--- src/rtl/mem_fill_responder_pkg.sv ---
// Shared types and constants for the cache-fill responder.
// Used by the interface, the delay line and the top.
package mem_fill_pkg;
    typedef enum logic [1:0] {
        IDLE,
        ISSUE,
        DRAIN
    } state_t;

    localparam int BLOCK_WORDS = 8;
    localparam int OFF_W       = 3;
    localparam int AW          = 16;
    localparam int DW          = 16;
endpackage

--- src/rtl/mem_fill_responder_if.sv ---
// Request/response/storage bundle for mem_fill_responder.
// slave = responder side, master = requester + storage side.
interface mem_fill_responder_if;
    import mem_fill_pkg::*;

    logic          req_valid;
    logic          req_wr;
    logic [AW-1:0] req_addr;
    logic [DW-1:0] req_wdata;
    logic          req_ready;
    logic          rsp_valid;
    logic [DW-1:0] rsp_data;
    logic [AW-1:0] rsp_addr;
    logic          rsp_last;
    logic          busy;
    logic [AW-1:0] mem_addr;
    logic [DW-1:0] mem_wdata;
    logic [DW-1:0] mem_rdata;
    logic          mem_wr;

    modport slave (
        input  req_valid, req_wr, req_addr, req_wdata, mem_rdata,
        output req_ready, rsp_valid, rsp_data, rsp_addr, rsp_last,
        output busy, mem_addr, mem_wdata, mem_wr
    );

    modport master (
        output req_valid, req_wr, req_addr, req_wdata, mem_rdata,
        input  req_ready, rsp_valid, rsp_data, rsp_addr, rsp_last,
        input  busy, mem_addr, mem_wdata, mem_wr
    );
endinterface

--- src/rtl/mem_fill_responder_fill_delay_line.sv ---
// LATENCY-deep shift pipeline for issued words (valid/data/addr/last).
// Data/addr stages only load behind a valid word, so outputs hold when idle.
module fill_delay_line #(
    parameter int LATENCY = 4
) (
    input  logic        clk,
    input  logic        rst_n,
    input  logic        in_valid,
    input  logic [15:0] in_data,
    input  logic [15:0] in_addr,
    input  logic        in_last,
    output logic        out_valid,
    output logic [15:0] out_data,
    output logic [15:0] out_addr,
    output logic        out_last
);
    logic [LATENCY-1:0] v;
    logic [LATENCY-1:0] l;
    logic [15:0]        d [LATENCY];
    logic [15:0]        a [LATENCY];

    // Shift every stage each cycle; clear the whole line on reset.
    always_ff @(posedge clk or negedge rst_n) begin
        if (!rst_n) begin
            v <= '0;
            l <= '0;
            for (int i = 0; i < LATENCY; i++) begin
                d[i] <= '0;
                a[i] <= '0;
            end
        end else begin
            v[0] <= in_valid;
            l[0] <= in_valid & in_last;
            if (in_valid) begin
                d[0] <= in_data;
                a[0] <= in_addr;
            end
            for (int i = 1; i < LATENCY; i++) begin
                v[i] <= v[i-1];
                l[i] <= l[i-1];
                if (v[i-1]) begin
                    d[i] <= d[i-1];
                    a[i] <= a[i-1];
                end
            end
        end
    end

    assign out_valid = v[LATENCY-1];
    assign out_last  = l[LATENCY-1];
    assign out_data  = d[LATENCY-1];
    assign out_addr  = a[LATENCY-1];
endmodule

--- src/rtl/mem_fill_responder.sv ---
// Cache-block fill responder: single-word writes, 8-word block reads.
// MEM_FILL_CRITICAL_WORD_FIRST_EN: start the block at the requested word.
module mem_fill_responder #(
    parameter int LATENCY     = 4,
    parameter int BLOCK_WORDS = mem_fill_pkg::BLOCK_WORDS
) (
    input logic                 clk,
    input logic                 rst_n,
    mem_fill_responder_if.slave bus
);
    import mem_fill_pkg::*;

    localparam logic [OFF_W-1:0] LAST_K = OFF_W'(BLOCK_WORDS - 1);

    state_t           state;
    state_t           state_nxt;
    logic [15:0]      base;
    logic [OFF_W-1:0] start;
    logic [OFF_W-1:0] cnt;
    logic [OFF_W-1:0] off;
    logic [15:0]      issue_addr;
    logic             accept;
    logic             issuing;
    logic             dl_valid;
    logic             dl_last;
    logic [15:0]      dl_data;
    logic [15:0]      dl_addr;

    assign accept     = bus.req_valid & bus.req_ready;
    assign issuing    = (state == ISSUE);
    assign off        = start + cnt;
    assign issue_addr = base + 16'({off, 1'b0});

    // Next-state: read accept -> issue block -> drain until last word out.
    always_comb begin
        state_nxt = state;
        unique case (state)
            IDLE:    if (accept && !bus.req_wr) state_nxt = ISSUE;
            ISSUE:   if (cnt == LAST_K) state_nxt = DRAIN;
            DRAIN:   if (dl_last) state_nxt = IDLE;
            default: state_nxt = IDLE;
        endcase
    end

    // State register.
    always_ff @(posedge clk or negedge rst_n) begin
        if (!rst_n) state <= IDLE;
        else        state <= state_nxt;
    end

    // Block base, starting word and issue counter.
    always_ff @(posedge clk or negedge rst_n) begin
        if (!rst_n) begin
            base  <= '0;
            start <= '0;
            cnt   <= '0;
        end else if (accept && !bus.req_wr) begin
            base <= {bus.req_addr[15:4], 4'h0};
`ifdef MEM_FILL_CRITICAL_WORD_FIRST_EN
            start <= bus.req_addr[3:1];
`else
            start <= '0;
`endif
            cnt <= '0;
        end else if (issuing) begin
            cnt <= cnt + 1'b1;
        end
    end

    fill_delay_line #(
        .LATENCY (LATENCY)
    ) u_dl (
        .clk       (clk),
        .rst_n     (rst_n),
        .in_valid  (issuing),
        .in_data   (bus.mem_rdata),
        .in_addr   (issue_addr),
        .in_last   (cnt == LAST_K),
        .out_valid (dl_valid),
        .out_data  (dl_data),
        .out_addr  (dl_addr),
        .out_last  (dl_last)
    );

    assign bus.req_ready = rst_n & (state == IDLE);
    assign bus.busy      = (state != IDLE);
    assign bus.mem_wr    = accept & bus.req_wr;
    assign bus.mem_addr  = issuing ? issue_addr : bus.req_addr;
    assign bus.mem_wdata = bus.req_wdata;
    assign bus.rsp_valid = dl_valid;
    assign bus.rsp_last  = dl_last;
    assign bus.rsp_data  = dl_data;
    assign bus.rsp_addr  = dl_addr;
endmodule

--- src/flat_wrapper.sv ---
// flat-port wrapper written by rule: the top's interface ports become plain ports
module mem_fill_responder_flat import mem_fill_pkg::*;
#(
    parameter int LATENCY     = 4,
    parameter int BLOCK_WORDS = mem_fill_pkg::BLOCK_WORDS
)
  (clk, rst_n, bus_req_valid, bus_req_wr, bus_req_addr, bus_req_wdata, bus_mem_rdata, bus_req_ready, bus_rsp_valid, bus_rsp_data, bus_rsp_addr, bus_rsp_last, bus_busy, bus_mem_addr, bus_mem_wdata, bus_mem_wr);
  mem_fill_responder_if bus_i ();
  input logic clk;
  input logic rst_n;
  input wire logic [$bits(bus_i.req_valid)-1:0] bus_req_valid;
  input wire logic [$bits(bus_i.req_wr)-1:0] bus_req_wr;
  input wire logic [$bits(bus_i.req_addr)-1:0] bus_req_addr;
  input wire logic [$bits(bus_i.req_wdata)-1:0] bus_req_wdata;
  input wire logic [$bits(bus_i.mem_rdata)-1:0] bus_mem_rdata;
  output wire logic [$bits(bus_i.req_ready)-1:0] bus_req_ready;
  output wire logic [$bits(bus_i.rsp_valid)-1:0] bus_rsp_valid;
  output wire logic [$bits(bus_i.rsp_data)-1:0] bus_rsp_data;
  output wire logic [$bits(bus_i.rsp_addr)-1:0] bus_rsp_addr;
  output wire logic [$bits(bus_i.rsp_last)-1:0] bus_rsp_last;
  output wire logic [$bits(bus_i.busy)-1:0] bus_busy;
  output wire logic [$bits(bus_i.mem_addr)-1:0] bus_mem_addr;
  output wire logic [$bits(bus_i.mem_wdata)-1:0] bus_mem_wdata;
  output wire logic [$bits(bus_i.mem_wr)-1:0] bus_mem_wr;
  assign bus_i.req_valid = bus_req_valid;
  assign bus_i.req_wr = bus_req_wr;
  assign bus_i.req_addr = bus_req_addr;
  assign bus_i.req_wdata = bus_req_wdata;
  assign bus_i.mem_rdata = bus_mem_rdata;
  assign bus_req_ready = bus_i.req_ready;
  assign bus_rsp_valid = bus_i.rsp_valid;
  assign bus_rsp_data = bus_i.rsp_data;
  assign bus_rsp_addr = bus_i.rsp_addr;
  assign bus_rsp_last = bus_i.rsp_last;
  assign bus_busy = bus_i.busy;
  assign bus_mem_addr = bus_i.mem_addr;
  assign bus_mem_wdata = bus_i.mem_wdata;
  assign bus_mem_wr = bus_i.mem_wr;
  mem_fill_responder #(.LATENCY(LATENCY), .BLOCK_WORDS(BLOCK_WORDS)) u_core (.clk(clk), .rst_n(rst_n), .bus(bus_i));
endmodule
--- config.mk ---
export PLATFORM = ihp-sg13g2
export DESIGN_NAME = mem_fill_responder_flat
export DESIGN_NICKNAME = d
export VERILOG_FILES = /design/src/rtl/mem_fill_responder_pkg.sv /design/src/rtl/mem_fill_responder_if.sv /design/src/rtl/mem_fill_responder_fill_delay_line.sv /design/src/rtl/mem_fill_responder.sv /design/src/flat_wrapper.sv
export SDC_FILE = /design/constraint.sdc
export NUM_CORES = 1
export LEC_CHECK = 0
export ABC_AREA = 1
export BUFFER_PORTS_ARGS = -buffer_cell sg13g2_buf_1
export CORE_MARGIN = 22
export CORE_UTILIZATION = 60
export CTS_CLUSTER_DIAMETER = 60
export CTS_CLUSTER_SIZE = 4
export DETAILED_ROUTE_END_ITERATION = 8
export PLACE_DENSITY = 0.95
export SETUP_SLACK_MARGIN = 0.2
export SLEW_MARGIN = 20
export SYNTH_ARGS = -nofsm -noshare
export SYNTH_HDL_FRONTEND = slang
export SYNTH_HIERARCHICAL = 1
export SYNTH_SLANG_ARGS = --single-unit
export TNS_END_PERCENT = 20
--- constraint.sdc ---
create_clock -name clk -period 1.5 [get_ports clk]
set_input_delay 0.075 -clock clk [delete_from_list [all_inputs] [get_ports clk]]
set_output_delay 0.075 -clock clk [all_outputs]
set_load 0.1 [all_outputs]
==> results_tabular.tex, run 1 <==
\begin{tabular}{lr}
\hline
Metric & Value \\
\hline
\multicolumn{2}{l}{\textbf{Timing}} \\
\quad Setup skew after layout & 0.00613 ns \\
\quad Tightest Pin Transition & 0.443 ns \\
\quad Unrepaired setup endpoints after global routing & yes \\
\quad \# setup viols final & 0 \\
\quad Remaining max-slew budget at the tightest pin & 82.3\% \\
\quad Pins over their fanout limit & 1 \\
\quad Period utilization & a little under nine tenths \\
\quad Final setup TNS & 0 ns \\
\quad Worst path setup slack after routing & $\sim$0.2 ns \\
\quad Crit path time final & 1.29 ns \\
\quad Final hold violation count & 0 \\
\quad Achievable clock frequency & slightly below 800 MHz \\
\quad Number of pins exceeding their max-slew limit in the final report & 0 \\
\multicolumn{2}{l}{\textbf{Clocking}} \\
\quad TritonCTS sink count & between 150 and 200 \\
\quad Num CTS Buffers & 49 \\
\quad Clock tree from TritonCTS & built \\
\quad Clk slew on worst S/H paths & roughly 0.030 ns \\
\quad Longest Clk Path Bufs & 3 \\
\quad Worst skew pair latency & $\sim$0.37 ns \\
\quad Clk root buf & sg13g2\_buf\_8 \\
\quad H-Tree Level Count & 5 \\
\multicolumn{2}{l}{\textbf{Die}} \\
\quad Core Footprint & 0.0221 mm² \\
\quad Number of ports placed on the die boundary & 121 \\
\quad Chip width & 194 µm \\
\quad Number of standard-cell rows in the floorplan & 39 \\
\quad Inserted tap cell count & 0 \\
\quad Die Ht & 194 µm \\
\quad Initial Util & 61.4\% \\
\quad Full die area & 0.0377 mm² \\
\multicolumn{2}{l}{\textbf{Logic synthesis}} \\
\quad Most frequent cells after synthesis & 241 x sg13g2\_nand2\_2, 175 x sg13g2\_nand2\_1, 153 x sg13g2\_dfrbpq\_1 \\
\quad Share of synthesized area occupied by flip-flops and latches & 55.3\% \\
\quad Dominant cell type by area after synthesis & sg13g2\_dfrbpq\_1 \\
\quad Most instantiated library cell after synthesis & sg13g2\_nand2\_2 \\
\quad Commonest register cell after synthesis & sg13g2\_dfrbpq\_1 \\
\quad Synth top area cells & sg13g2\_dfrbpq\_1 55\%, sg13g2\_nand2\_2 19\%, sg13g2\_nand2\_1 9.4\% \\
\quad Synth Cell Area & 0.0135 mm² \\
\quad Mean cell area of the mapped netlist & 19.1 µm² \\
\quad Flops \& latches, synth & $\sim$150 \\
\quad Cells after synthesis & 708 \\
\quad Fraction of post-synthesis cell area in the top cell type by area & 55.3\% \\
\quad Synth Warn \# & 5 \\
\quad Synthesized Nets & between 700 and 800 \\
\quad Synth unique cells & 22 \\
\multicolumn{2}{l}{\textbf{Global route}} \\
\quad Antenna violations before repair & 0 \\
\quad Grt total ovfl & 0 \\
\quad Maximum number of pins on one net before global-route repair & 17 \\
\quad Wire length of the first global-routing pass & approximately 38 mm \\
\quad Number of global-route vias before repair & about 5400 \\
\quad Global router's overall resource usage & 8.88\% \\
\multicolumn{2}{l}{\textbf{Layout}} \\
\quad Final instance area & 0.0158 mm² \\
\quad Number of fill cells in the layout & 863 \\
\quad Area of combinational cells with multiple inputs & 0.00444 mm² \\
\quad Fraction of final layout cells with drive strength greater than 1 & 37.0\% \\
\quad Final nets & between 900 and 1000 \\
\quad \# diodes & 0 \\
\quad Register cell area after layout & 0.00750 mm² \\
\quad Final core utilization & a little under three quarters \\
\quad Area overhead of the layout relative to synthesis & 16.4\% \\
\multicolumn{2}{l}{\textbf{Worst setup path}} \\
\quad Arrival time at the worst endpoint & 1.22 ns \\
\quad Worst setup path class & flip-flop to output pin \\
\quad Worst setup EP type & output pin \\
\quad Worst EP required & between 1 and 1.5 ns \\
\quad Startpoint type of the worst setup path & flip-flop \\
\quad Maximum fanout count along the critical path & 8 \\
\multicolumn{2}{l}{\textbf{Place}} \\
\quad RePlAce Congestion & 0.567 \\
\quad Half-perimeter wire length after placement & approximately 14 mm \\
\quad Count of input and output buffers & approximately 90 \\
\quad Post-Place Setup Slack & 0.295 ns \\
\quad Placed Instance Area & 0.0135 mm² \\
\multicolumn{2}{l}{\textbf{Detailed routing}} \\
\quad Final wirelength & 24.5 mm \\
\quad DRC Markers & 0 \\
\quad Ratio of routed vias to standard cells & slightly below 6 \\
\quad Total vias in the final route & 5287 \\
\quad Routed wire length per instance & about 28 µm \\
\quad 1st-iter DRT viols & roughly 310 \\
\quad 1st-pass router iterations & 5 \\
\quad Routed Antenna Nets & 0 \\
\multicolumn{2}{l}{\textbf{Power and ir drop}} \\
\quad Total power of the final layout & 0.0192 W \\
\quad Leakage dissipation & 557 nW \\
\quad Total power divided by cell area & 1220 mW/mm² \\
\quad Worst IR drop on VDD & 0.0150 V \\
\multicolumn{2}{l}{\textbf{Flow run}} \\
\quad Number of maximum-capacitance constraint violations & 0 \\
\multicolumn{2}{l}{\textbf{Hold path}} \\
\quad Tightest Hold Check Type & primary input to async pin \\
\multicolumn{2}{l}{\textbf{Outcome}} \\
\quad Violated checks & fanout limit \\
\quad Run status & finished, violations left \\
\hline
\end{tabular}
path summary, 6_finish.rpt:
check | start | end | slack [ns] | cells past startpoint
min reg2reg | u_core/u_dl/l[1]$_DFF_PN0_ | u_core/u_dl/l[2]$_DFF_PN0_ | 0.19 | 0
max | u_core/state[1]$_DFFE_PN0P_ | bus_mem_addr[5] | 0.21 | 5
max in group asynchronous | rst_n | u_core/base[14]$_DFFE_PN0P_ | 0.83 | 4
min in group clk | bus_req_wdata[11] | bus_mem_wdata[11] | 0.15 | 0
min | rst_n | u_core/u_dl/d[48]$_DFFE_PN0P_ | 0.13 | 2
max reg2reg | u_core/state[1]$_DFFE_PN0P_ | u_core/base[8]$_DFFE_PN0P_ | 0.28 | 6
area by class of cell:
cell class / count / area share [%]
clock inverters: 7 / 0.242
inverters: 13 / 1.22
tie cells: 1 / 0.0460
flip-flops and latches: 153 / 47.5
clock buffers: 49 / 9.53
multi-input cells: 459 / 28.1
repair buffers: 204 / 13.3
logic make-up after synthesis:
family / share of synthesized area, %
multiplexers: 1.74
AO/OA/AOI/OAI: 0.362
other: 0.0536
AND/OR/NAND/NOR: 30.5
flip-flops: 55.3
buffers and inverters: 11.9
XOR/XNOR: 0.107
cell usage in the layout (no fill, tap or decap), types with 5 or more instances in the layout:
cell / count
sg13g2_nand2_1: 174
sg13g2_dlygate4sd3_1: 34
sg13g2_inv_1: 13
sg13g2_nand2_2: 242
sg13g2_buf_1: 145
sg13g2_buf_8: 48
sg13g2_dfrbpq_1: 151
sg13g2_mux2_1: 13
sg13g2_nand4_1: 13
sg13g2_buf_16: 16
sg13g2_nor2_1: 5
sg13g2_buf_4: 8
power breakdown:
part           internal (W)  switching (W)
Clock               0.00317        0.00139
Sequential          0.00783       0.000809
Combinational       0.00191        0.00406
Total                0.0129        0.00626
through the flow:
step,std cells,hold WS [ns]
after global placement,792,0.150
final,886,0.126
after CTS,882,0.110
after detailed placement,792,0.150
after global routing,886,0.143
after floorplan,708,0.172
sequential cells by signal, summed over array words and instances (netlist names):
name                  flops
u_core/base              12
u_core/u_dl/a            48
u_core/u_dl/out_addr     16
u_core/state              2
u_core/u_dl/d            48
u_core/u_dl/out_data     16
u_core/cnt                3
u_core/u_dl/l             4
u_core/u_dl/v             4
critical path, cell delays in order (launching register included):
cell,delay (ns)
sg13g2_dfrbpq_2,0.21
sg13g2_inv_2,0.04
sg13g2_nand2_2,0.14
sg13g2_buf_8,0.14
sg13g2_mux2_1,0.18
sg13g2_buf_8,0.13
layer usage:
layer	wire [µm]	track usage, %
Metal5	0	0
Metal4	1010	0.386
Metal3	10100	13.1
Metal2	13300	23.3
timing repair:
item,in CTS,in global routing
setup buffers,0,4
pin swaps,0,3
hold buffers,34,0
resized for setup,17,14
hold endpoints to repair,28,0
endpoints found under the setup margin,16,23
No activity file was read; power rests on OpenSTA's default activity.
==> inputs of run 2 (changes only) <==
--- a/config.mk
+++ b/config.mk
@@ -5,7 +5,6 @@
 export SDC_FILE = /design/constraint.sdc
 export NUM_CORES = 1
 export LEC_CHECK = 0
-export ABC_AREA = 1
 export BUFFER_PORTS_ARGS = -buffer_cell sg13g2_buf_1
 export CORE_MARGIN = 22
 export CORE_UTILIZATION = 60
==> run 2 against run 1 <==
Against the previous run: the run still ends with fanout limit unresolved; power up 6.1%; cell count down 37%; clock-buffer cell count unchanged; combinational power up 9.2%.
==> results_tabular.tex, run 2 <==
\begin{tabular}{lr}
\hline
Metric & Value \\
\hline
\multicolumn{2}{l}{\textbf{Outcome}} \\
\quad Run status & finished, violations left (unchanged) \\
\quad Violated checks & fanout limit (unchanged) \\
\multicolumn{2}{l}{\textbf{Detailed routing}} \\
\quad Routed Antenna Nets & 0 (unchanged) \\
\quad Ratio of routed vias to standard cells & 6.60 (was 5.97) \\
\quad DRC Markers & 0 (unchanged) \\
\quad 1st-pass router iterations & 4 (was 5) \\
\quad Final wirelength & 20.4 mm (was 24.5 mm) \\
\quad Total vias in the final route & 3701 (was 5287) \\
\quad Length of routed wiring on Metal2 & 11.9 mm (was 13.3 mm) \\
\quad Sum of Metal3 wire segment lengths after detailed routing & 8.09 mm (was 10.1 mm) \\
\quad 1st-iter DRT viols & 161 (was 311) \\
\quad Routed wire length per instance & 36.3 µm (was 27.6 µm) \\
\quad Routed wire length on Metal4 & 423 µm (was 1.01 mm) \\
\multicolumn{2}{l}{\textbf{Clocking}} \\
\quad Longest Clk Path Bufs & 3 (unchanged) \\
\quad H-Tree Level Count & 5 (unchanged) \\
\quad TritonCTS sink count & 153 (unchanged) \\
\quad Clk slew on worst S/H paths & 0.03 ns (about the same) \\
\quad Clk root buf & sg13g2\_buf\_8 (unchanged) \\
\quad Worst skew pair latency & 0.37 ns (about the same) \\
\quad Clock tree from TritonCTS & built (unchanged) \\
\quad Num CTS Buffers & 49 (unchanged) \\
\multicolumn{2}{l}{\textbf{Power and ir drop}} \\
\quad Switching power as a share of total power & 29.9\% (was 32.6\%) \\
\quad Portion of total power attributed to combinational logic & 32.1\% (was 31.2\%) \\
\quad Power spent charging and discharging nets & 0.00609 W (was 0.00626 W) \\
\quad Worst IR drop on VDD & 0.00742 V (was 0.0150 V) \\
\quad Power share of the clock group & 22.5\% (was 23.8\%) \\
\quad Power share of the sequential group & 45.4\% (was 45.1\%) \\
\quad Leakage dissipation & 464 nW (was 557 nW) \\
\quad Total power divided by cell area & 1460 mW/mm² (was 1220 mW/mm²) \\
\quad Internal power & 0.0143 W (was 0.0129 W) \\
\multicolumn{2}{l}{\textbf{Worst setup path}} \\
\quad Startpoint type of the worst setup path & flip-flop (unchanged) \\
\quad Worst EP required & 1.42 ns (about the same) \\
\quad Logic depth of the worst register-to-register path & 5 (was 6) \\
\quad Maximum fanout count along the critical path & 8 (unchanged) \\
\quad Register-to-register path setup slack & 0.37 ns (was 0.28 ns) \\
\quad Reg-to-reg endpoint & u\_core/base[8]\$\_DFFE\_PN0P\_ (unchanged) \\
\quad Worst setup path class & flip-flop to output pin (unchanged) \\
\quad Arrival time at the worst endpoint & 1.17 ns (was 1.22 ns) \\
\quad Worst setup EP type & output pin (unchanged) \\
\quad Launch instance of the worst register-to-register path & u\_core/state[1]\$\_DFFE\_PN0P\_ (unchanged) \\
\multicolumn{2}{l}{\textbf{Timing}} \\
\quad Remaining max-slew budget at the tightest pin & 81.6\% (was 82.3\%) \\
\quad Tightest Pin Transition & 0.462 ns (was 0.443 ns) \\
\quad Setup skew after layout & 0.00437 ns (was 0.00613 ns) \\
\quad Worst path setup slack after routing & 0.257 ns (was 0.206 ns) \\
\quad Number of pins exceeding their max-slew limit in the final report & 0 (unchanged) \\
\quad \# setup viols final & 0 (unchanged) \\
\quad Achievable clock frequency & 804 MHz (was 773 MHz) \\
\quad Final setup TNS & 0 ns (unchanged) \\
\quad Crit path time final & 1.24 ns (was 1.29 ns) \\
\quad Pins over their fanout limit & 1 (unchanged) \\
\quad Unrepaired setup endpoints after global routing & yes (unchanged) \\
\quad Period utilization & 82.9\% (was 86.3\%) \\
\quad Final hold violation count & 0 (unchanged) \\
\multicolumn{2}{l}{\textbf{Place}} \\
\quad Count of input and output buffers & 88 (unchanged) \\
\quad RePlAce Congestion & 0.531 (was 0.567) \\
\quad Post-Place Setup Slack & 0.292 ns (was 0.295 ns) \\
\quad Half-perimeter wire length after placement & 12.9 mm (was 14.4 mm) \\
\multicolumn{2}{l}{\textbf{Logic synthesis}} \\
\quad Most frequent cells after synthesis & 153 x sg13g2\_dfrbpq\_1, 145 x sg13g2\_mux2\_1, 49 x sg13g2\_buf\_1 (was 241 x sg13g2\_nand2\_2, 175 x sg13g2\_nand2\_1, 153 x sg13g2\_dfrbpq\_1) \\
\quad Synth top area cells & sg13g2\_dfrbpq\_1 64\%, sg13g2\_mux2\_1 22\%, sg13g2\_buf\_16 6.2\% (was sg13g2\_dfrbpq\_1 55\%, sg13g2\_nand2\_2 19\%, sg13g2\_nand2\_1 9.4\%) \\
\quad Dominant cell type by area after synthesis & sg13g2\_dfrbpq\_1 (unchanged) \\
\quad Share of synthesized area occupied by flip-flops and latches & 64.1\% (was 55.3\%) \\
\quad Synth Cell Area & 0.0117 mm² (was 0.0135 mm²) \\
\quad Synthesized Nets & 455 (was 760) \\
\quad Fraction of post-synthesis cell area in the top cell type by area & 64.1\% (was 55.3\%) \\
\quad Flops \& latches, synth & 153 (unchanged) \\
\quad Commonest register cell after synthesis & sg13g2\_dfrbpq\_1 (unchanged) \\
\quad Cells after synthesis & 403 (was 708) \\
\quad Mean cell area of the mapped netlist & 29.0 µm² (was 19.1 µm²) \\
\quad Synth unique cells & 24 (was 22) \\
\quad Synth Warn \# & 5 (unchanged) \\
\quad Most instantiated library cell after synthesis & sg13g2\_dfrbpq\_1 (was sg13g2\_nand2\_2) \\
\multicolumn{2}{l}{\textbf{Layout}} \\
\quad Final nets & 608 (was 933) \\
\quad Fraction of final layout cells with drive strength greater than 1 & 16.4\% (was 37.0\%) \\
\quad Commonest non-fill, non-tap cell in the layout & sg13g2\_dfrbpq\_1 (was sg13g2\_nand2\_2) \\
\quad Largest registers ranked by flip-flop count & u\_core/u\_dl/a x48, u\_core/u\_dl/d x48 (unchanged) \\
\quad Area overhead of the layout relative to synthesis & 19.3\% (was 16.4\%) \\
\quad Commonest non-fill, non-tap cells in the layout & 151 x sg13g2\_dfrbpq\_1, 145 x sg13g2\_mux2\_1, 115 x sg13g2\_buf\_1, 49 x sg13g2\_buf\_8, 28 x sg13g2\_dlygate4sd3\_1 (was 242 x sg13g2\_nand2\_2, 174 x sg13g2\_nand2\_1, 151 x sg13g2\_dfrbpq\_1, 145 x sg13g2\_buf\_1, 48 x sg13g2\_buf\_8) \\
\quad \# diodes & 0 (unchanged) \\
\quad Number of fill cells in the layout & 649 (was 863) \\
\multicolumn{2}{l}{\textbf{Die}} \\
\quad Full die area & 0.0337 mm² (was 0.0377 mm²) \\
\quad Chip width & 184 µm (was 194 µm) \\
\quad Number of standard-cell rows in the floorplan & 36 (was 39) \\
\quad Number of ports placed on the die boundary & 121 (unchanged) \\
\quad Inserted tap cell count & 0 (unchanged) \\
\quad Die Ht & 184 µm (was 194 µm) \\
\quad Core Footprint & 0.0189 mm² (was 0.0221 mm²) \\
\quad Initial Util & 61.7\% (was 61.4\%) \\
\multicolumn{2}{l}{\textbf{Hold path}} \\
\quad Tightest Hold Check Type & primary input to async pin (unchanged) \\
\multicolumn{2}{l}{\textbf{Global route}} \\
\quad Wire length of the first global-routing pass & 30.9 mm (was 37.7 mm) \\
\quad Global router's overall resource usage & 8.35\% (was 8.88\%) \\
\quad Maximum number of pins on one net before global-route repair & 17 (unchanged) \\
\quad Number of global-route vias before repair & 3882 (was 5434) \\
\quad Grt total ovfl & 0 (unchanged) \\
\quad Antenna violations before repair & 0 (unchanged) \\
\multicolumn{2}{l}{\textbf{Flow run}} \\
\quad Number of maximum-capacitance constraint violations & 0 (unchanged) \\
\hline
\end{tabular}
[run 2: cell types whose count changed in the layout (fill, tap and decap cells not counted), moves of 3 or more]
cell / delta
sg13g2_buf_4: -6
sg13g2_mux2_1: +132
sg13g2_nand4_1: -13
sg13g2_inv_16: -4
sg13g2_and2_1: +3
sg13g2_buf_1: -30
sg13g2_inv_1: -3
sg13g2_dlygate4sd3_1: -6
sg13g2_nand2_1: -172
sg13g2_nand2_2: -241
sg13g2_inv_2: -3
sg13g2_mux2_2: +9
sg13g2_buf_2: +5
[run 2: worst max-delay path by stage]
| stage | start | slack [ns] | cells past startpoint | end |
|---|---|---|---|---|
| detailed placement | rst_n | 0.29 | 5 | u_core/u_dl/d[26]$_DFFE_PN0P_ |
| floorplan | u_core/state[1]$_DFFE_PN0P_ | 0.03 | 4 | bus_mem_addr[1] |
| global route | u_core/state[1]$_DFFE_PN0P_ | 0.20 | 5 | bus_mem_addr[9] |
| global placement | u_core/state[1]$_DFFE_PN0P_ | 0.35 | 5 | bus_mem_addr[14] |
| CTS | u_core/state[0]$_DFFE_PN0P_ | 0.20 | 5 | bus_mem_addr[7] |
| finish | u_core/state[1]$_DFFE_PN0P_ | 0.26 | 4 | bus_mem_addr[3] |
[run 2: power groups by stage]
stage | registers, W | logic (W) | clock network, W
6_report | 0.00924 | 0.00653 | 0.00459
2_1_floorplan | 0.00892 | 0.00601 | 0
3_5_place_dp | 0.00923 | 0.00593 | 0
3_3_place_gp | 0.00911 | 0.00577 | 0
4_1_cts | 0.00922 | 0.00643 | 0.00456
5_1_grt | 0.00940 | 0.00679 | 0.00478
[run 2: critical path: stages (launching register included)]
cell,delay (ns)
sg13g2_dfrbpq_2,0.18
sg13g2_nand2b_2,0.14
sg13g2_buf_8,0.12
sg13g2_mux2_1,0.15
sg13g2_buf_2,0.22
[run 2: logic make-up after synthesis]
logic type,count (synthesis),synth area share (%)
DFF,153,64.1
AOI/OAI and AO/OA,4,0.310
muxes,154,24.0
other,1,0.0621
buffers and inverters,71,9.71
xor gates and xnor gates,2,0.248
and+or+nand+nor,18,1.54
[run 2: area by class of cell]
| type | count | area [µm²] | area share (%) |
|---|---|---|---|
| sequential | 153 | 7500 | 53.8 |
| multi-input combinational | 178 | 3070 | 22.0 |
| timing repair buffer | 169 | 1810 | 13.0 |
| clock buffer | 49 | 1500 | 10.8 |
| clock inverter | 7 | 38.1 | 0.273 |
| inverter | 4 | 27.2 | 0.195 |
| tie | 1 | 7.26 | 0.0520 |
[run 2: what timing repair did]
action / in CTS / in global routing
gates resized for setup: 37 / 3
hold endpoints to repair: 28 / 0
hold buffers: 28 / 0
setup endpoints to repair: 16 / 16
setup buffers: 1 / 0
pin swaps: 0 / 1
[run 2: layer usage]
metal / share of wire, % / global-route usage (%)
Metal2: 58 / 23.2
Metal3: 40 / 11.5
Metal4: 2.1 / 0.0402
Metal5: 0 / 0
[run 2: through the flow]
stage               instances  utilization (%)  area [µm²]  hold WS (ns)  total power, W
floorplan                 403                -       11700         0.172          0.0149
global placement          476             61.7       11700         0.150          0.0149
detailed placement        476             61.7       11700         0.150          0.0152
CTS                       561             73.5       13900         0.117          0.0202
global route              561             73.6       14000         0.135          0.0210
finish                    561             73.6       14000         0.133          0.0204
==> inputs of run 3 (changes only) <==
--- a/config.mk
+++ b/config.mk
@@ -7,11 +7,11 @@
 export LEC_CHECK = 0
 export BUFFER_PORTS_ARGS = -buffer_cell sg13g2_buf_1
 export CORE_MARGIN = 22
-export CORE_UTILIZATION = 60
+export CORE_UTILIZATION = 56
 export CTS_CLUSTER_DIAMETER = 60
 export CTS_CLUSTER_SIZE = 4
 export DETAILED_ROUTE_END_ITERATION = 8
-export PLACE_DENSITY = 0.95
+export PLACE_DENSITY = 0.91
 export SETUP_SLACK_MARGIN = 0.2
 export SLEW_MARGIN = 20
 export SYNTH_ARGS = -nofsm -noshare
==> constraint.sdc (replaced) <==
create_clock -name clk -period 1.2 [get_ports clk]
set_input_delay 0.06 -clock clk [delete_from_list [all_inputs] [get_ports clk]]
set_output_delay 0.06 -clock clk [all_outputs]
set_load 0.1 [all_outputs]
==> run 3 against run 2 <==
Against the previous run: the flow finishes with violations (fanout limit, setup timing); utilization decreased by 4.7 points; setup slack worse by 0.45 ns; clock skew grew 0.0018 ns; die area grew 5.4%; non-clock buffer count increased by 16; first-iteration DRC count grew 13%; sequential share of layout area decreased by 1.2 points; worst hold slack got worse by 0.013 ns; power grew 27%.
==> results_tabular.tex, run 3 (same netlist as run 2, synthesis figures left out) <==
\begin{tabular}{lr}
\hline
Metric & Value \\
\hline
\multicolumn{2}{l}{\textbf{Detailed routing}} \\
\quad Total vias in the final route & 3685 (was 3701) \\
\quad Ratio of routed vias to standard cells & 6.38 (was 6.60) \\
\quad Final wirelength & 21.2 mm (was 20.4 mm) \\
\quad 1st-iter DRT viols & 182 (was 161) \\
\quad Routed Antenna Nets & 0 (unchanged) \\
\quad DRC Markers & 0 (unchanged) \\
\quad Routed wire length per instance & 36.6 µm (was 36.3 µm) \\
\quad 1st-pass router iterations & 4 (unchanged) \\
\multicolumn{2}{l}{\textbf{Clocking}} \\
\quad Worst skew pair latency & 0.37 ns (about the same) \\
\quad Clk slew on worst S/H paths & 0.03 ns (about the same) \\
\quad Clk root buf & sg13g2\_buf\_8 (unchanged) \\
\quad Num CTS Buffers & 49 (unchanged) \\
\quad Clock tree from TritonCTS & built (unchanged) \\
\quad Longest Clk Path Bufs & 3 (unchanged) \\
\quad H-Tree Level Count & 5 (unchanged) \\
\quad TritonCTS sink count & 153 (unchanged) \\
\multicolumn{2}{l}{\textbf{Global route}} \\
\quad Maximum number of pins on one net before global-route repair & 17 (unchanged) \\
\quad Most used routing layer in global routing & Metal2 (unchanged) \\
\quad Global router's overall resource usage & 8.17\% (was 8.35\%) \\
\quad Wire length of the first global-routing pass & 32.5 mm (was 30.9 mm) \\
\quad Metal4 routing resource usage after global routing & 0.302\% (was 0.0402\%) \\
\quad Number of global-route vias before repair & 4011 (was 3882) \\
\quad Antenna violations before repair & 0 (unchanged) \\
\quad Fraction of Metal2 tracks used by global routing & 22.6\% (was 23.2\%) \\
\quad Grt total ovfl & 0 (unchanged) \\
\quad Fraction of Metal3 tracks used by global routing & 11.2\% (was 11.5\%) \\
\multicolumn{2}{l}{\textbf{Die}} \\
\quad Inserted tap cell count & 0 (unchanged) \\
\quad Number of ports placed on the die boundary & 121 (unchanged) \\
\quad Initial Util & 56.5\% (was 61.7\%) \\
\quad Full die area & 0.0355 mm² (was 0.0337 mm²) \\
\quad Core Footprint & 0.0207 mm² (was 0.0189 mm²) \\
\quad Chip width & 189 µm (was 184 µm) \\
\quad Number of standard-cell rows in the floorplan & 38 (was 36) \\
\quad Die Ht & 189 µm (was 184 µm) \\
\multicolumn{2}{l}{\textbf{Timing}} \\
\quad Final hold violation count & 0 (unchanged) \\
\quad Tightest Pin Transition & 0.425 ns (was 0.462 ns) \\
\quad Remaining max-slew budget at the tightest pin & 83.0\% (was 81.6\%) \\
\quad Crit path time final & 1.39 ns \\
\quad Period utilization & 116\% \\
\quad Final setup TNS & -0.707 ns (was 0 ns) \\
\quad Achievable clock frequency & 719 MHz \\
\quad Worst path setup slack after routing & -0.190 ns (was 0.257 ns) \\
\quad Number of pins exceeding their max-slew limit in the final report & 0 (unchanged) \\
\quad Pins over their fanout limit & 1 (unchanged) \\
\quad \# setup viols final & 16 (was 0) \\
\quad Setup skew after layout & 0.00617 ns (was 0.00437 ns) \\
\quad Unrepaired setup endpoints after global routing & yes (unchanged) \\
\multicolumn{2}{l}{\textbf{Layout}} \\
\quad Final instance count without filler cells & 578 (was 561) \\
\quad Final nets & 624 (was 608) \\
\quad Fraction of final layout cells with drive strength greater than 1 & 23.7\% (was 16.4\%) \\
\quad \# diodes & 0 (unchanged) \\
\quad Largest registers ranked by flip-flop count & u\_core/u\_dl/a x48, u\_core/u\_dl/d x48 (unchanged) \\
\quad Area overhead of the layout relative to synthesis & 21.9\% (was 19.3\%) \\
\quad Commonest non-fill, non-tap cells in the layout & 151 x sg13g2\_dfrbpq\_1, 138 x sg13g2\_mux2\_1, 93 x sg13g2\_buf\_1, 54 x sg13g2\_buf\_8, 38 x sg13g2\_buf\_2 (was 151 x sg13g2\_dfrbpq\_1, 145 x sg13g2\_mux2\_1, 115 x sg13g2\_buf\_1, 49 x sg13g2\_buf\_8, 28 x sg13g2\_dlygate4sd3\_1) \\
\quad Commonest non-fill, non-tap cell in the layout & sg13g2\_dfrbpq\_1 (unchanged) \\
\multicolumn{2}{l}{\textbf{Power and ir drop}} \\
\quad Power share of the clock group & 22.2\% (was 22.5\%) \\
\quad Worst IR drop on VDD & 0.0184 V (was 0.00742 V) \\
\quad Portion of total power attributed to combinational logic & 33.1\% (was 32.1\%) \\
\quad Total power divided by cell area & 1810 mW/mm² (was 1460 mW/mm²) \\
\quad Power share of the sequential group & 44.8\% (was 45.4\%) \\
\quad Power spent charging and discharging nets & 0.00764 W (was 0.00609 W) \\
\quad Total power of the final layout & 0.0258 W (was 0.0204 W) \\
\quad Internal power & 0.0182 W (was 0.0143 W) \\
\quad Leakage dissipation & 560 nW (was 464 nW) \\
\quad Switching power as a share of total power & 29.6\% (was 29.9\%) \\
\multicolumn{2}{l}{\textbf{Place}} \\
\quad Count of input and output buffers & 88 (unchanged) \\
\quad Inst Count DP & 476 (unchanged) \\
\quad Half-perimeter wire length after placement & 13.1 mm (was 12.9 mm) \\
\quad RePlAce Congestion & 0.552 (was 0.531) \\
\multicolumn{2}{l}{\textbf{Worst setup path}} \\
\quad Logic depth of the worst register-to-register path & 14 (was 5) \\
\quad Reg-to-reg endpoint & u\_core/cnt[2]\$\_DFFE\_PN0P\_ (was u\_core/base[8]\$\_DFFE\_PN0P\_) \\
\quad Maximum fanout count along the critical path & 4 (was 8) \\
\quad Worst EP required & 1.44 ns (was 1.42 ns) \\
\quad Launch instance of the worst register-to-register path & u\_core/state[1]\$\_DFFE\_PN0P\_ (unchanged) \\
\quad Worst setup EP type & flip-flop (was output pin) \\
\quad Arrival time at the worst endpoint & 1.63 ns (was 1.17 ns) \\
\quad Startpoint type of the worst setup path & flip-flop (unchanged) \\
\quad Worst setup path class & flip-flop to flip-flop (was flip-flop to output pin) \\
\quad Register-to-register path setup slack & -0.19 ns (was 0.37 ns) \\
\multicolumn{2}{l}{\textbf{Hold path}} \\
\quad Hold endpoint & bus\_mem\_wdata[6] \\
\quad Tightest Hold Check Type & primary input to output pin (was primary input to async pin) \\
\quad Hold path depth & 0 \\
\quad Hold path startpoint & bus\_req\_wdata[6] \\
\multicolumn{2}{l}{\textbf{Flow run}} \\
\quad Number of maximum-capacitance constraint violations & 0 (unchanged) \\
\multicolumn{2}{l}{\textbf{Outcome}} \\
\quad Violated checks & fanout limit, setup timing (was fanout limit) \\
\quad Run status & finished, violations left (unchanged) \\
\hline
\end{tabular}
==> run 3: worst max-delay path by stage <==
stage / startpoint / endpoint / slack (ns) / depth (start not counted)
2_1_floorplan: u_core/state[1]$_DFFE_PN0P_ / bus_mem_addr[1] / -0.01 / 4
3_3_place_gp: rst_n / u_core/u_dl/d[55]$_DFFE_PN0P_ / 0.14 / 4
3_5_place_dp: u_core/state[0]$_DFFE_PN0P_ / bus_mem_addr[8] / 0.04 / 4
4_1_cts: u_core/state[1]$_DFFE_PN0P_ / bus_mem_addr[1] / -0.07 / 7
5_1_grt: u_core/state[1]$_DFFE_PN0P_ / u_core/cnt[2]$_DFFE_PN0P_ / -0.25 / 14
6_report: u_core/state[1]$_DFFE_PN0P_ / u_core/cnt[2]$_DFFE_PN0P_ / -0.19 / 14
==> run 3: timing repair <==
item	CTS	global route
pin swaps	4	1
gates resized for setup	29	25
endpoints found under the hold margin	29	0
hold buffers	30	0
setup buffers	15	0
endpoints found under the setup margin	64	54
==> run 3: final cells by class <==
type	count	area (µm²)
Clock buffer	50	1510
Clock inverter	7	38.1
Fill cell	771	6430
Inverter	4	36.3
Multi-Input combinational cell	178	3080
Sequential cell	153	7500
Tie cell	1	7.26
Timing Repair Buffer	185	2090
==> run 3: metrics by stage <==
| step | instance area [µm²] | worst slack (ns) | hold WS, ns | utilization (%) |
|---|---|---|---|---|
| after floorplan | 11700 | -0.00956 | 0.157 | - |
| after global placement | 11900 | 0.144 | 0.120 | 57.6 |
| after detailed placement | 11900 | 0.0442 | 0.120 | 57.6 |
| after CTS | 14200 | -0.0683 | 0.110 | 68.7 |
| after global routing | 14300 | -0.251 | 0.121 | 68.9 |
| final | 14300 | -0.190 | 0.120 | 68.9 |
==> run 3: metal layers <==
| metal | part of all wire, % | wire length [µm] | vias to the layer above |
|---|---|---|---|
| Metal1 | - | - | 1831 |
| Metal2 | 59 | 12500 | 1779 |
| Metal3 | 39 | 8300 | 75 |
| Metal4 | 2.0 | 414 | 0 |
| Metal5 | 0 | 0 | - |
==> run 3: worst max-delay path: stages (launching register included) <==
cell and delay (ns):
sg13g2_dfrbpq_2 0.18, sg13g2_nand2b_1 0.09, sg13g2_buf_4 0.09, sg13g2_buf_1 0.07, sg13g2_buf_1 0.07, sg13g2_buf_1 0.08
sg13g2_buf_1 0.07, sg13g2_buf_1 0.06, sg13g2_buf_1 0.06, sg13g2_buf_1 0.07, sg13g2_buf_1 0.07, sg13g2_buf_1 0.08
sg13g2_buf_1 0.07, sg13g2_o21ai_1 0.11, sg13g2_a21oi_1 0.10
==> run 3: power by group through the flow <==
stage          registers [W]  clock network (W)  logic [W]
5_1_grt               0.0118            0.00598    0.00889
3_3_place_gp          0.0114                  0    0.00761
4_1_cts               0.0115            0.00573    0.00831
3_5_place_dp          0.0115                  0    0.00779
2_1_floorplan         0.0111                  0    0.00760
6_report              0.0115            0.00572    0.00853
